File: src/rtl/mig7_memtest.sv
// Purpose: DDR3 bring-up traffic generator on the MIG7 app_* interface: writes an address-derived pattern, reads it back, compares.
// Latency: enters WRITE the cycle after start; done rises on the edge that accepts the last returned read beat (or on abort).
// Backpressure: commands wait on app_rdy and write beats on app_wdf_rdy, each independently; read beats are never stalled.
module mig7_memtest #(
    parameter logic [27:0] ADDR_BEGIN = 28'h0000000,
    parameter int unsigned CMD_COUNT  = 1024,
    parameter logic [31:0] SEED       = 32'hA5A5_5A5A,
    parameter int unsigned TIMEOUT    = 65536
) (
    input  logic         clk,
    input  logic         rst_n,
    input  logic         start,
    input  logic         init_calib_complete,
    output logic [27:0]  app_addr,
    output logic [2:0]   app_cmd,
    output logic         app_en,
    input  logic         app_rdy,
    output logic [127:0] app_wdf_data,
    output logic [15:0]  app_wdf_mask,
    output logic         app_wdf_wren,
    output logic         app_wdf_end,
    input  logic         app_wdf_rdy,
    input  logic [127:0] app_rd_data,
    input  logic         app_rd_data_valid,
    input  logic         app_rd_data_end,
    output logic         app_sr_req,
    output logic         app_ref_req,
    output logic         app_zq_req,
    input  logic         app_sr_active,
    input  logic         app_ref_ack,
    input  logic         app_zq_ack,
    output logic         busy,
    output logic         done,
    output logic         pass,
    output logic         timeout,
    output logic [31:0]  error_count,
    output logic [27:0]  first_err_addr
);

    localparam logic [1:0]  S_IDLE  = 2'd0;
    localparam logic [1:0]  S_WRITE = 2'd1;
    localparam logic [1:0]  S_READ  = 2'd2;
    localparam logic [1:0]  S_DONE  = 2'd3;
    localparam logic [2:0]  CMD_WR  = 3'b000;
    localparam logic [2:0]  CMD_RD  = 3'b001;
    localparam logic [24:0] LAST_IDX  = 25'(CMD_COUNT - 1);
    localparam logic [24:0] ALL_CMDS  = 25'(CMD_COUNT);
    localparam logic [31:0] WD_LAST   = 32'(TIMEOUT - 1);

    logic [1:0]  state;
    logic [24:0] cmd_idx;     // index of the command currently offered
    logic [24:0] ret_idx;     // index of the next read beat expected back
    logic [27:0] cmd_addr;
    logic [27:0] ret_addr;
    logic        cmd_ok;      // write command of this beat already accepted
    logic        dat_ok;      // write data of this beat already accepted
    logic [31:0] wd_cnt;

    logic cmd_acc, dat_acc, beat, activity, running;
    logic pair_done, mismatch, wd_fire, abort, finish, run_start;

    // Four copies of the address XOR seed; copy 0 sits in the low word.
    function automatic logic [127:0] pattern(input logic [27:0] a);
        logic [31:0] w;
        w = {4'h0, a} ^ SEED;
        return {4{w}};
    endfunction

    // Inputs the design deliberately does not use.
    logic unused_ok;
    assign unused_ok = ^{app_rd_data_end, app_sr_active, app_ref_ack, app_zq_ack};

    assign running      = (state == S_WRITE) || (state == S_READ);
    assign app_en       = ((state == S_WRITE) && !cmd_ok) || ((state == S_READ) && (cmd_idx != ALL_CMDS));
    assign app_wdf_wren = (state == S_WRITE) && !dat_ok;
    assign app_wdf_end  = app_wdf_wren;
    assign app_wdf_mask = 16'h0000;
    assign app_cmd      = (state == S_READ) ? CMD_RD : CMD_WR;
    assign app_addr     = running ? cmd_addr : 28'h0;
    assign app_wdf_data = (state == S_WRITE) ? pattern(cmd_addr) : 128'h0;
    assign app_sr_req   = 1'b0;
    assign app_ref_req  = 1'b0;
    assign app_zq_req   = 1'b0;

    assign cmd_acc   = app_en & app_rdy;
    assign dat_acc   = app_wdf_wren & app_wdf_rdy;
    assign beat      = (state == S_READ) & app_rd_data_valid;
    assign activity  = cmd_acc | dat_acc | beat;
    assign pair_done = (cmd_ok | cmd_acc) & (dat_ok | dat_acc);
    assign mismatch  = beat & (app_rd_data != pattern(ret_addr));
    assign wd_fire   = !activity && (wd_cnt == WD_LAST);
    // Calibration loss is handled exactly like a watchdog expiry.
    assign abort     = running & (wd_fire | !init_calib_complete);
    assign finish    = beat & (ret_idx == LAST_IDX);
    assign run_start = start & init_calib_complete & ((state == S_IDLE) || (state == S_DONE));
    assign pass      = done & ~timeout & (error_count == 32'h0);

    // Sequencing: FSM, command/return counters, per-beat handshake flags and the watchdog.
    always_ff @(posedge clk) begin
        if (!rst_n) begin
            state    <= S_IDLE;
            cmd_idx  <= 25'd0;
            ret_idx  <= 25'd0;
            cmd_addr <= 28'h0;
            ret_addr <= 28'h0;
            cmd_ok   <= 1'b0;
            dat_ok   <= 1'b0;
            wd_cnt   <= 32'd0;
        end else begin
            case (state)
                S_IDLE, S_DONE: begin
                    if (run_start) begin
                        state    <= S_WRITE;
                        cmd_idx  <= 25'd0;
                        cmd_addr <= ADDR_BEGIN;
                        cmd_ok   <= 1'b0;
                        dat_ok   <= 1'b0;
                        wd_cnt   <= 32'd0;
                    end
                end
                S_WRITE: begin
                    if (abort) begin
                        state <= S_DONE;
                    end else begin
                        wd_cnt <= activity ? 32'd0 : wd_cnt + 32'd1;
                        if (pair_done) begin
                            cmd_ok <= 1'b0;
                            dat_ok <= 1'b0;
                            if (cmd_idx == LAST_IDX) begin
                                state    <= S_READ;
                                cmd_idx  <= 25'd0;
                                cmd_addr <= ADDR_BEGIN;
                                ret_idx  <= 25'd0;
                                ret_addr <= ADDR_BEGIN;
                            end else begin
                                cmd_idx  <= cmd_idx + 25'd1;
                                cmd_addr <= cmd_addr + 28'd8;
                            end
                        end else begin
                            cmd_ok <= cmd_ok | cmd_acc;
                            dat_ok <= dat_ok | dat_acc;
                        end
                    end
                end
                S_READ: begin
                    if (abort) begin
                        state <= S_DONE;
                    end else begin
                        wd_cnt <= activity ? 32'd0 : wd_cnt + 32'd1;
                        if (cmd_acc) begin
                            cmd_idx  <= cmd_idx + 25'd1;
                            cmd_addr <= cmd_addr + 28'd8;
                        end
                        if (beat) begin
                            ret_idx  <= ret_idx + 25'd1;
                            ret_addr <= ret_addr + 28'd8;
                            if (finish) begin
                                state <= S_DONE;
                            end
                        end
                    end
                end
                default: state <= S_IDLE;
            endcase
        end
    end

    // Status: busy/done/timeout flags plus the saturating error count and first failing address.
    always_ff @(posedge clk) begin
        if (!rst_n) begin
            busy           <= 1'b0;
            done           <= 1'b0;
            timeout        <= 1'b0;
            error_count    <= 32'h0;
            first_err_addr <= 28'h0;
        end else if (run_start) begin
            busy           <= 1'b1;
            done           <= 1'b0;
            timeout        <= 1'b0;
            error_count    <= 32'h0;
            first_err_addr <= 28'h0;
        end else if (running) begin
            if (mismatch) begin
                if (error_count == 32'h0) begin
                    first_err_addr <= ret_addr;
                end
                if (error_count != 32'hFFFF_FFFF) begin
                    error_count <= error_count + 32'd1;
                end
            end
            if (abort) begin
                busy    <= 1'b0;
                done    <= 1'b1;
                timeout <= 1'b1;
            end else if (finish) begin
                busy <= 1'b0;
                done <= 1'b1;
            end
        end
    end

endmodule
File: config.mk
export PLATFORM = ihp-sg13g2
export DESIGN_NAME = mig7_memtest
export DESIGN_NICKNAME = d
export VERILOG_FILES = /design/src/rtl/mig7_memtest.sv
export SDC_FILE = /design/constraint.sdc
export NUM_CORES = 1
export LEC_CHECK = 0
export ABC_AREA = 1
export BUFFER_PORTS_ARGS = -buffer_cell sg13g2_buf_2
export CAP_MARGIN = 20
export CORE_ASPECT_RATIO = 1.25
export CORE_MARGIN = 35
export CORE_UTILIZATION = 49
export CTS_BUF_LIST = sg13g2_buf_16
export CTS_CLUSTER_SIZE = 6
export DETAILED_ROUTE_END_ITERATION = 6
export PLACE_DENSITY_LB_ADDON = 0.08
export SYNTH_ARGS = -nofsm -noshare
export SYNTH_HDL_FRONTEND = slang
export SYNTH_SLANG_ARGS = --single-unit
File: constraint.sdc
create_clock -name clk -period 1.85 [get_ports clk]
set_input_delay 0.37 -clock clk [delete_from_list [all_inputs] [get_ports clk]]
set_output_delay 0.37 -clock clk [all_outputs]
set_load 0.02 [all_outputs]
==> results of run 1 <==
==> timing repair <==
| item | 4_1_cts | 5_1_grt |
|---|---|---|
| pin swaps | 83 | 121 |
| setup buffers | 131 | 63 |
| setup endpoints to repair | 183 | 230 |
| gates resized for setup | 267 | 235 |
| endpoints found under the hold margin | 0 | 0 |
==> worst reg2reg max path: cells and delay by family (launching register included) <==
family | cells | stage delay (ns)
and+or+nand+nor | 17 | 1.45
AOI/OAI and AO/OA | 1 | 0.15
buffers and inverters | 2 | 0.23
DFF | 1 | 0.18
==> cell families after synthesis <==
logic type	count (synthesis)	share of synthesized area
XOR/XNOR	35	0.0236
AO/OA/AOI/OAI	214	0.0966
flip-flops	196	0.446
AND/OR/NAND/NOR	742	0.304
buffers and inverters	427	0.129
other	2	0.000673
==> per-layer routing <==
metal / up-vias / wire, um / GRT usage
Metal1: 6877 / - / -
Metal2: 6034 / 36000 / 0.266
Metal3: 514 / 26900 / 0.152
Metal4: 7 / 3630 / 0.00481
Metal5: - / 27 / 0
==> Yosys cell counts, drive strengths merged <==
library cell / instances
a22oi: 35
tielo: 1
inv: 232
nor2b: 33
nand3b: 3
nand4: 43
or3: 2
nor2: 262
nor3: 154
a221oi: 11
and3: 8
dfrbpq: 196
and4: 2
nand2b: 16
a21oi: 99
o21ai: 67
tiehi: 1
xnor2: 21
or2: 1
buf: 195
nand3: 41
and2: 13
a21o: 2
nor4: 42
or4: 2
nand2: 120
xor2: 14
==> flip-flops by register name, summed over array words and instances (netlist names) <==
register,flops
error_count,32
wd_cnt,32
cmd_addr,25
cmd_idx,25
first_err_addr,25
ret_addr,25
ret_idx,25
state,2
busy,1
cmd_ok,1
dat_ok,1
done,1
timeout,1
==> cells in the final DEF, fill, tap and decap left out, drive strengths merged <==
cell type	Yosys	final
buf	195	840
nor2	262	262
inv	232	237
tiehi	1	196
dfrbpq	196	196
nor3	154	154
nand2	120	120
a21oi	99	99
o21ai	67	67
nand4	43	43
tielo	1	43
nor4	42	42
nand3	41	41
a22oi	35	35
nor2b	33	33
xnor2	21	21
nand2b	16	16
xor2	14	14
and2	13	13
a221oi	11	11
and3	8	8
nand3b	3	3
and4	2	2
or3	2	2
a21o	2	2
or4	2	2
or2	1	1
==> metrics by stage <==
stage	setup WS (ns)	hold slack [ns]	instances	utilization
2_1_floorplan	0.0283	0.262	1853	-
3_3_place_gp	-0.154	0.275	2308	0.633
3_5_place_dp	-0.197	0.278	2308	0.633
4_1_cts	-0.122	0.286	2486	0.740
5_1_grt	-0.405	0.299	2503	0.771
6_report	-0.272	0.281	2503	0.771
==> worst max path at each step <==
stage	from	endpoint	depth (start not counted)
finish	cmd_idx[0]	ret_idx[22]	20
global route	cmd_idx[0]	ret_idx[22]	20
CTS	error_count[1]	error_count[20]	20
detailed placement	app_rd_data[2]	first_err_addr[13]	12
global placement	app_rd_data[2]	first_err_addr[13]	12
floorplan	error_count[2]	error_count[20]	19
==> cell type report <==
class	instances	area [um^2]	share of cell area
Clock inverter	5	27.2	0.000818
Timing Repair Buffer	791	7700	0.232
Sequential cell	196	9640	0.290
Tie cell	239	1730	0.0521
Inverter	232	1420	0.0428
Multi-Input combinational cell	991	10500	0.316
Clock buffer	49	2220	0.0668
==> power groups by stage <==
stage | sequential [mW] | clock [mW] | combinational (mW)
6_report | 6.11 | 5.40 | 4.36
4_1_cts | 6.11 | 5.42 | 3.98
5_1_grt | 6.13 | 5.60 | 4.68
3_5_place_dp | 6.14 | 0 | 3.25
3_3_place_gp | 6.13 | 0 | 3.20
2_1_floorplan | 6.19 | 0 | 1.81
==> impl_results.md, run 1 <==
* Status: complete, but fails checks
* Failing checks: fanout limit, setup timing
* Initial DRT Pass Iterations at 5
* Pwr/cell area at about 480 mW/mm^2
* Max VDD drop at 11.6 mV
* H-Tree Depth at 5
* Via count at 13,432
* Slowest stage cell, crit path: dfrbpq_2
* Share of cells above drive strength 1 at 0.358
* Setup tns final at -11.04 ns
* Final wirelength at ~67,000 um
* GRT overflow at 0
* Final number of hold-violating endpoints at 0
* Die Span X at 258 um
* Hold Startpoint: first_err_addr[24]
* ANT nets after route at 0
* R2R Path Start: cmd_idx[0]
* Post-detail-place hpwl at 50,600 um
* Worst skew pair latency at 0.29 ns
* Seq cells post-synth at 196
* Max clock buf depth at 3
* Pins Over Slew Limit at 0
* Final setup violation count at 95
* Overall Power at 15.9 mW
* Worst Hold Path EP: first_err_addr[24]
* Final worst path period need at 2.12 ns
* Ant. Diodes at 0
* Crit start category: flip-flop
* R2r worst-path depth at 20
* Peak fanout along the critical path at 5
* Post-synthesis cell type count at 38
* Sequential-to-total area share from yosys stat at 0.446
* Placed cell area at 0.0273 mm^2
* Max-fanout violation count at 1
* Period utilization at 1.15
* Slew @ Worst Pin at roughly 0.31 ns
* Fmax at roughly 0.47 GHz
* Sw power at 4.12 mW
* Ys Warns at 1
* Synth-to-Final Area Change at 54.3%
* Number of top-level pins at 384
* CP bufs+invs at 2
* Cell count after synthesis at between 1,500 and 2,000
* HP Class: flip-flop to flip-flop
* Worst EP arrival at 2.29 ns
* Antenna violations before repair at 0
* Switch share at 0.260
* Comb power frac at 0.274
* Hold Path Stages at 2
* Cell with the most instances on the worst path: nand2_2
* Max Cap Viol at 0
* Required @ worst endpoint at 2.02 ns
* Initial Util at 0.499
* First-pass GRT wire length at 92,800 um
* # clock sinks at 196
* Final setup margin at -0.272 ns
* Reg2reg end: ret_idx[22]
* Sequential power share at 0.385
* Syn Area/Cell at 13.3 um^2
* Tapcells at 0
* Fill count at 1,863
* Core Footprint at 0.0432 mm^2
* Delay-heaviest family, CP: simple AND/OR/NAND/NOR gates
* CTS tree: done
* P_int at 11.7 mW
* WS Path Type: flip-flop to flip-flop
* TritonCTS buffer count at 49
* Cell area after layout at 0.0333 mm^2
* Unrepaired setup endpoints after global routing: yes
* Worst path max stage delay at 0.18 ns
* Post-synth top area share at 0.446
* Largest net degree at the start of global routing at 17
* Crit. End Element: flip-flop
* Total die area at ~0.078 mm^2
* Cell Area, Synth at 0.0216 mm^2
* Die H at 304 um
* Clk pwr share at 0.340
* Vias in the first global route at 12,895
* CTS root buf: buf_16
* DR vias/cell at between 5 and 6
* Synth area leader: dfrbpq_1
* Critical path cell sequence: nand2_2 > nor3_2 > nand4_1 > nor3_2 > buf_2 > nand2_2 > nor2_2 > nand3_1 > o21ai_1 > nand2_2 > buf_8 > nor2b_2 > nand2_2 > nor2_2 > nand2_2 > nor2_2 > nand2_2 > nor2_2 > nor2_2 > nor3_2
* IO Port Bufs at 336
* Reg clk slew, reported paths at roughly 0.02 ns
* Gpl congestion at 0.622
* DR iter-0 viols at about 860
* DR WL/cell at ~27 um
* DRC viols at 0
* Reg2Reg Setup Slack at -0.27 ns
* Post-CTS Hold Buffers at 0
* Slew margin rel. at 0.878
* Global-route usage over all layers at 0.103
* Worst Skew at 0.00758 ns
* FP Rows at 61
* NumNets Final at 2,639
* Pleak at roughly 870 nW
* Area contributors post-synth: dfrbpq_1 (45%), nor2_1 (8.3%), buf_1 (6.0%)
(Power assumes the default switching activity.)
==> run 2, diff against run 1 <==
--- a/config.mk
+++ b/config.mk
@@ -10,7 +10,7 @@
 export CAP_MARGIN = 20
 export CORE_ASPECT_RATIO = 1.25
 export CORE_MARGIN = 35
-export CORE_UTILIZATION = 49
+export CORE_UTILIZATION = 54
 export CTS_BUF_LIST = sg13g2_buf_16
 export CTS_CLUSTER_SIZE = 6
 export DETAILED_ROUTE_END_ITERATION = 6
==> constraint.sdc (replaced) <==
create_clock -name clk -period 2 [get_ports clk]
set_input_delay 0.4 -clock clk [delete_from_list [all_inputs] [get_ports clk]]
set_output_delay 0.4 -clock clk [all_outputs]
set_load 0.02 [all_outputs]
==> impl_results.md, run 2 (same netlist as run 1, synthesis figures left out) <==
* Status: complete, but fails checks
* Failing checks: fanout limit, setup timing
* Reg clk slew, reported paths at 0.02 ns (about the same)
* Clk pwr share at 0.358 (+0.018)
* Overall Power at 13.9 mW (-12%)
* Die Span X at 249 um (-3.5%)
* Cell area after layout at 0.0309 mm^2 (-7.2%)
* DRC viols at 0 (unchanged)
* Final worst path period need at 2.18 ns (+0.0572 ns)
* WS Path Type: flip-flop to flip-flop
* Ant. Diodes at 0 (unchanged)
* Most frequent cells in the layout: buf_2 (374), buf_1 (260), inv_1 (208), tiehi (196), nor2_1 (188)
* R2r worst-path depth at 18 (-10%)
* Pins Over Slew Limit at 0 (unchanged)
* H-Tree Depth at 5 (unchanged)
* Reg2Reg Setup Slack at -0.18 ns (+0.09 ns)
* Peak fanout along the critical path at 6 (+1)
* CTS root buf: buf_16
* Post-CTS Hold Buffers at 0 (unchanged)
* DR vias/cell at 5.52 (+2.8%)
* IO Port Bufs at 336 (unchanged)
* Die H at 293 um (-3.7%)
* Gpl congestion at 0.617 (-0.80%)
* Synth-to-Final Area Change at 43.3%
* Sequential power share at 0.406 (+0.021)
* Share of cells above drive strength 1 at 0.307 (-0.0502)
* First-pass GRT wire length at 88,400 um (-4.7%)
* Required @ worst endpoint at 2.16 ns (+0.14 ns)
* Crit path to: error_count[0]
* Delay-heaviest family, CP: simple AND/OR/NAND/NOR gates
* NumNets Final at 2,512 (-4.8%)
* Max VDD drop at 7.85 mV (-32%)
* Final setup margin at -0.179 ns (+0.0928 ns)
* Switch share at 0.260 (about the same)
* Initial Util at 0.551 (+0.0512)
* Antenna violations before repair at 0 (unchanged)
* CP bufs+invs at 5 (+3)
* DR iter-0 viols at 884 (+2.9%)
* Max clock buf depth at 3 (unchanged)
* Core Footprint at 0.0391 mm^2 (-9.3%)
* # clock sinks at 196 (unchanged)
* Max Cap Viol at 0 (unchanged)
* Worst EP arrival at 2.34 ns (+0.05 ns)
* Reg2reg end: error_count[0]
* Crit. End Element: flip-flop
* Final setup violation count at 35 (-63%)
* Hold Slack at 0.287 ns (+0.00559 ns)
* Unrepaired setup endpoints after global routing: yes
* HP Class: flip-flop to flip-flop
* ANT nets after route at 0 (unchanged)
* Largest net degree at the start of global routing at 17 (unchanged)
* Critical path cell sequence: nand2_2 > nor2_2 > nand3_1 > buf_2 > nor3_2 > nand4_1 > nor4_2 > nand3_1 > inv_1 > nand2_2 > nor2b_2 > nand4_1 > nand2_2 > buf_2 > buf_8 > buf_1 > o21ai_1 > a21oi_1
* Tapcells at 0 (unchanged)
* Metal4 wire len at 3720 um (+2.3%)
* R2R Path Start: error_count[0]
* Comb power frac at 0.236 (-0.038)
* Slew @ Worst Pin at 0.354 ns (+0.0475 ns)
* DR WL/cell at 27.6 um (+3.9%)
* Slew margin rel. at 0.859 (-0.0189)
* Period utilization at 1.09 (-0.0574)
* Global-route usage over all layers at 0.106 (+0.00330)
* Vias in the first global route at 12,057 (-6.5%)
* Placed cell area at 0.0262 mm^2 (-4.0%)
* Via count at 13,102 (-2.5%)
* Commonest non-fill, non-tap cell in the layout: buf_2
* Worst skew pair latency at 0.29 ns (about the same)
* Post-detail-place hpwl at 49,500 um (-2.2%)
* Final number of hold-violating endpoints at 0 (unchanged)
* CTS tree: done
* Top flop regs: error_count: 32 flops, wd_cnt: 32 flops
* Final wirelength at 65,500 um (-1.5%)
* CP Depth at 18 (-10%)
* TritonCTS buffer count at 49 (unchanged)
* Worst path max stage delay at 0.20 ns (+0.02 ns)
* Crit start category: flip-flop
* Cell with the most instances on the worst path: nand2_2
* P_int at 10.3 mW (-12%)
* Worst Skew at 0.00806 ns (+0.000479 ns)
* Non-Filler Instances at 2,375 (-5.1%)
* Pwr/cell area at 451 mW/mm^2 (-5.4%)
* Initial DRT Pass Iterations at 5 (unchanged)
* Routed wl Metal3 at 27,400 um (+2.1%)
* Worst setup path startpoint: error_count[0]
* GRT overflow at 0 (unchanged)
* Fmax at 0.459 GHz (-2.6%)
* Sw power at 3.62 mW (-12%)
* Max-fanout violation count at 1 (unchanged)
* Total die area at 0.0730 mm^2 (-7.0%)
* Placed Cells at 2,166 (-6.2%)
* DRT Metal2 WL at 34,300 um (-4.6%)
* FP Rows at 58 (-4.9%)
* Pleak at 746 nW (-14%)
* Slowest stage cell, crit path: nor4_2
* Number of top-level pins at 384 (unchanged)
-- run 2: changes by cell type in the layout (fill, tap and decap cells not counted), sizes merged --
| cell | change |
|---|---|
| buf | -127 |
| inv | -1 |
-- run 2: what timing repair did --
item,CTS,global route
resized for setup,26,249
setup buffers,75,100
endpoints found under the setup margin,47,174
pin swaps,17,86
-- run 2: worst min path at each step --
stage / from / end / depth (start not counted)
finish: first_err_addr[15] / first_err_addr[15] / 2
detailed placement: first_err_addr[16] / first_err_addr[16] / 2
global placement: first_err_addr[18] / first_err_addr[18] / 2
floorplan: wd_cnt[31] / wd_cnt[31] / 1
CTS: first_err_addr[16] / first_err_addr[16] / 2
global route: cmd_addr[17] / cmd_addr[17] / 2
-- run 2: final cells by class --
class	count	area [um^2]
Inverter	232	1340
Clock buffer	49	2220
Tie cell	239	1730
Fill cell	1609	8270
Multi-Input combinational cell	991	10000
Clock inverter	4	21.8
Sequential cell	196	9640
Timing Repair Buffer	664	5930
-- run 2: metal layers --
layer | track usage | vias up | part of all wire
Metal1 | - | 6601 | -
Metal2 | 0.268 | 5935 | 0.52
Metal3 | 0.163 | 556 | 0.42
Metal4 | 0.00389 | 10 | 0.057
Metal5 | 0 | - | 0.0011
-- run 2: power groups by stage --
stage	clock (mW)	combinational, mW	sequential [mW]
final	4.99	3.29	5.65
after global routing	5.15	3.55	5.66
after floorplan	0	1.67	5.73
after detailed placement	0	2.84	5.68
after global placement	0	2.81	5.67
after CTS	4.98	2.87	5.65
-- run 2: worst min-delay path: stages (launching register included) --
cell      delay, ns
dfrbpq_1       0.17
inv_1          0.03
a21oi_1        0.05
-- run 2: through the flow --
step            util  setup WS [ns]  setup TNS, ns
5_1_grt        0.789         -0.288         -13.47
4_1_cts        0.744        -0.0161        -0.0161
6_report       0.789         -0.179          -3.58
2_1_floorplan      -          0.133              0
3_3_place_gp   0.670        -0.0313         -0.155
3_5_place_dp   0.670         -0.124          -2.79
==> run 3, diff against run 2 <==
--- a/config.mk
+++ b/config.mk
@@ -10,7 +10,7 @@
 export CAP_MARGIN = 20
 export CORE_ASPECT_RATIO = 1.25
 export CORE_MARGIN = 35
-export CORE_UTILIZATION = 54
+export CORE_UTILIZATION = 40
 export CTS_BUF_LIST = sg13g2_buf_16
 export CTS_CLUSTER_SIZE = 6
 export DETAILED_ROUTE_END_ITERATION = 6
==> impl_results.md, run 3 (same netlist as run 1, synthesis figures left out) <==
* CP Depth at 23 (+5)
* DR vias/cell at 5.23 (-5.2%)
* Cell with the most instances on the worst path: buf_1
* First-pass GRT wire length at 87,500 um (-1.1%)
* Reg2Reg Setup Slack at -0.09 ns (+0.08 ns)
* Status: complete, but fails checks
* R2r worst-path depth at 23 (+5)
* Critical path cell sequence: nand2_2 > nor3_2 > nand4_1 > buf_1 > nor3_2 > buf_2 > buf_1 > buf_1 > buf_1 > buf_1 > buf_1 > buf_1 > buf_1 > buf_1 > buf_1 > buf_1 > buf_1 > buf_1 > buf_1 > buf_1 > nor2b_2 > nor2_1 > nor3_1
* Antenna violations before repair at 0 (unchanged)
* Fmax at 0.477 GHz (+4.0%)
* Slew margin rel. at 0.871 (+0.0126)
* Tapcells at 0 (unchanged)
* Worst EP arrival at 2.25 ns (-0.09 ns)
* Final setup violation count at 41 (+17%)
* Pleak at 1500 nW (+100%)
* WS Path Type: flip-flop to flip-flop
* Synth-to-Final Area Change at 46.1%
* Fill count at 2,937 (+83%)
* Reg clk slew, reported paths at 0.02 ns (about the same)
* Final wirelength at 63,800 um (-2.6%)
* Worst Skew at 0.00872 ns (+0.000668 ns)
* Die Span X at 278 um (+12%)
* FP Rows at 67 (+16%)
* Initial Util at 0.410 (-0.140)
* CP bufs+invs at 16 (+11)
* Largest net degree at the start of global routing at 17 (unchanged)
* Core Footprint at 0.0525 mm^2 (+34%)
* CTS root buf: buf_16
* Failing checks: fanout limit, setup timing
* Vias in the first global route at 11,954 (-0.85%)
* Max VDD drop at 10.3 mV (+32%)
* Period utilization at 1.05 (-0.0422)
* H-Tree Depth at 5 (unchanged)
* Gpl congestion at 0.594 (-3.6%)
* GRT overflow at 0 (unchanged)
* R2R Path Start: cmd_idx[0]
* Setup tns final at -1.39 ns (+2.19 ns)
* Ant. Diodes at 0 (unchanged)
* Total die area at 0.0915 mm^2 (+25%)
* Crit start category: flip-flop
* CTS tree: done
* Worst path max stage delay at 0.18 ns (-0.02 ns)
* Global-route usage over all layers at 0.0841 (-0.0221)
* ANT nets after route at 0 (unchanged)
* Number of top-level pins at 384 (unchanged)
* Overall Power at 14.1 mW (+0.96%)
* Max Cap Viol at 0 (unchanged)
* Initial DRT Pass Iterations at 5 (unchanged)
* Delay-heaviest family, CP: buffers and inverters
* Worst skew pair latency at 0.29 ns (about the same)
* Via count at 12,405 (-5.3%)
* DR iter-0 viols at 723 (-18%)
* Most frequent cells in the layout: buf_2 (377), buf_1 (238), inv_1 (212), tiehi (196), dfrbpq_1 (186)
* Peak fanout along the critical path at 2 (-4)
* Max-fanout violation count at 1 (unchanged)
* IO Port Bufs at 336 (unchanged)
* Post-CTS Hold Buffers at 0 (unchanged)
* DRC viols at 0 (unchanged)
* Required @ worst endpoint at 2.16 ns (about the same)
* Unrepaired setup endpoints after global routing: yes
* TritonCTS buffer count at 49 (unchanged)
* Crit path to: cmd_idx[9]
* Reg2reg end: cmd_idx[9]
* DR WL/cell at 26.9 um (-2.5%)
* # clock sinks at 196 (unchanged)
* NumNets Final at 2,510 (-0.080%)
* Crit. End Element: flip-flop
* Commonest non-fill, non-tap cell in the layout: buf_2
* Worst setup path startpoint: cmd_idx[0]
* Top flop regs: error_count: 32 flops, wd_cnt: 32 flops
* Max clock buf depth at 3 (unchanged)
* Final setup margin at -0.0947 ns (+0.0843 ns)
* Die H at 330 um (+12%)
* Final worst path period need at 2.09 ns (-0.0843 ns)
* Share of cells above drive strength 1 at 0.325 (+0.0180)
* HP Class: flip-flop to flip-flop
* Hold Slack at 0.284 ns (-0.00262 ns)
* Pwr/cell area at 447 mW/mm^2 (-0.99%)
* Slew @ Worst Pin at 0.322 ns (-0.0315 ns)
* Slowest stage cell, crit path: dfrbpq_2
* Final number of hold-violating endpoints at 0 (unchanged)
* Post-detail-place hpwl at 51,200 um (+3.5%)
* Pins Over Slew Limit at 0 (unchanged)
[run 3: changes by cell type in the layout (fill, tap and decap cells not counted), moves of 3 or more]
| cell | delta |
|---|---|
| buf_8 | +10 |
| inv_1 | +4 |
| buf_1 | -22 |
| inv_8 | +3 |
| buf_2 | +3 |
| dfrbpq_2 | -9 |
| nor3_1 | -24 |
| nor2_1 | -6 |
| dfrbpq_1 | +9 |
| nor2_2 | +6 |
| nor3_2 | +24 |
| inv_2 | -5 |
| buf_16 | +6 |
[run 3: worst min-delay path: cells and delay by family (launching register included)]
| family | cells | cell delay (ns) |
|---|---|---|
| buffers and inverters | 1 | 0.03 |
| AOI/OAI and AO/OA | 1 | 0.05 |
| DFF | 1 | 0.17 |
[run 3: cell type report]
class,instances,area [um^2],share of cell area
Clock inverter,4,21.8,0.000691
Inverter,232,1360,0.0431
Timing Repair Buffer,662,6320,0.201
Multi-Input combinational cell,991,10200,0.324
Clock buffer,49,2220,0.0706
Sequential cell,196,9620,0.306
Tie cell,239,1730,0.0551
[run 3: metal layers]
metal   share of wire  track usage  wire, um
Metal5        0.00042            0        27
Metal4          0.030     0.000466      1930
Metal3           0.40        0.129     25800
Metal2           0.56        0.215     36000
[run 3: power by group]
| part | internal [mW] | switching [mW] |
|---|---|---|
| clock | 3.55 | 1.44 |
| combinational | 1.30 | 2.11 |
| sequential | 5.58 | 0.0691 |
[run 3: repair_timing]
item / CTS / global route
gates resized for setup: 15 / 329
pin swaps: 5 / 85
setup buffers: 22 / 98
endpoints found under the setup margin: 82 / 164
[run 3: per-stage QoR]
step / cell area (um^2) / util / std cells / worst slack (ns)
final: 31500 / 0.600 / 2373 / -0.0947
after global routing: 31500 / 0.600 / 2373 / -0.270
after CTS: 29000 / 0.551 / 2280 / -0.00692
after detailed placement: 26500 / 0.504 / 2205 / -0.153
after global placement: 26500 / 0.504 / 2205 / -0.134
after floorplan: 23300 / - / 1853 / 0.133
[run 3: how the worst min path moves through the flow]
stage          slack [ns]  depth (start not counted)                 end                from
6_report             0.28                          2   first_err_addr[5]   first_err_addr[5]
5_1_grt              0.30                          2  first_err_addr[19]  first_err_addr[19]
4_1_cts              0.29                          2        cmd_addr[17]        cmd_addr[17]
3_5_place_dp         0.28                          2        cmd_addr[17]        cmd_addr[17]
3_3_place_gp         0.27                          1           wd_cnt[7]           wd_cnt[7]
2_1_floorplan        0.26                          1          wd_cnt[31]          wd_cnt[31]
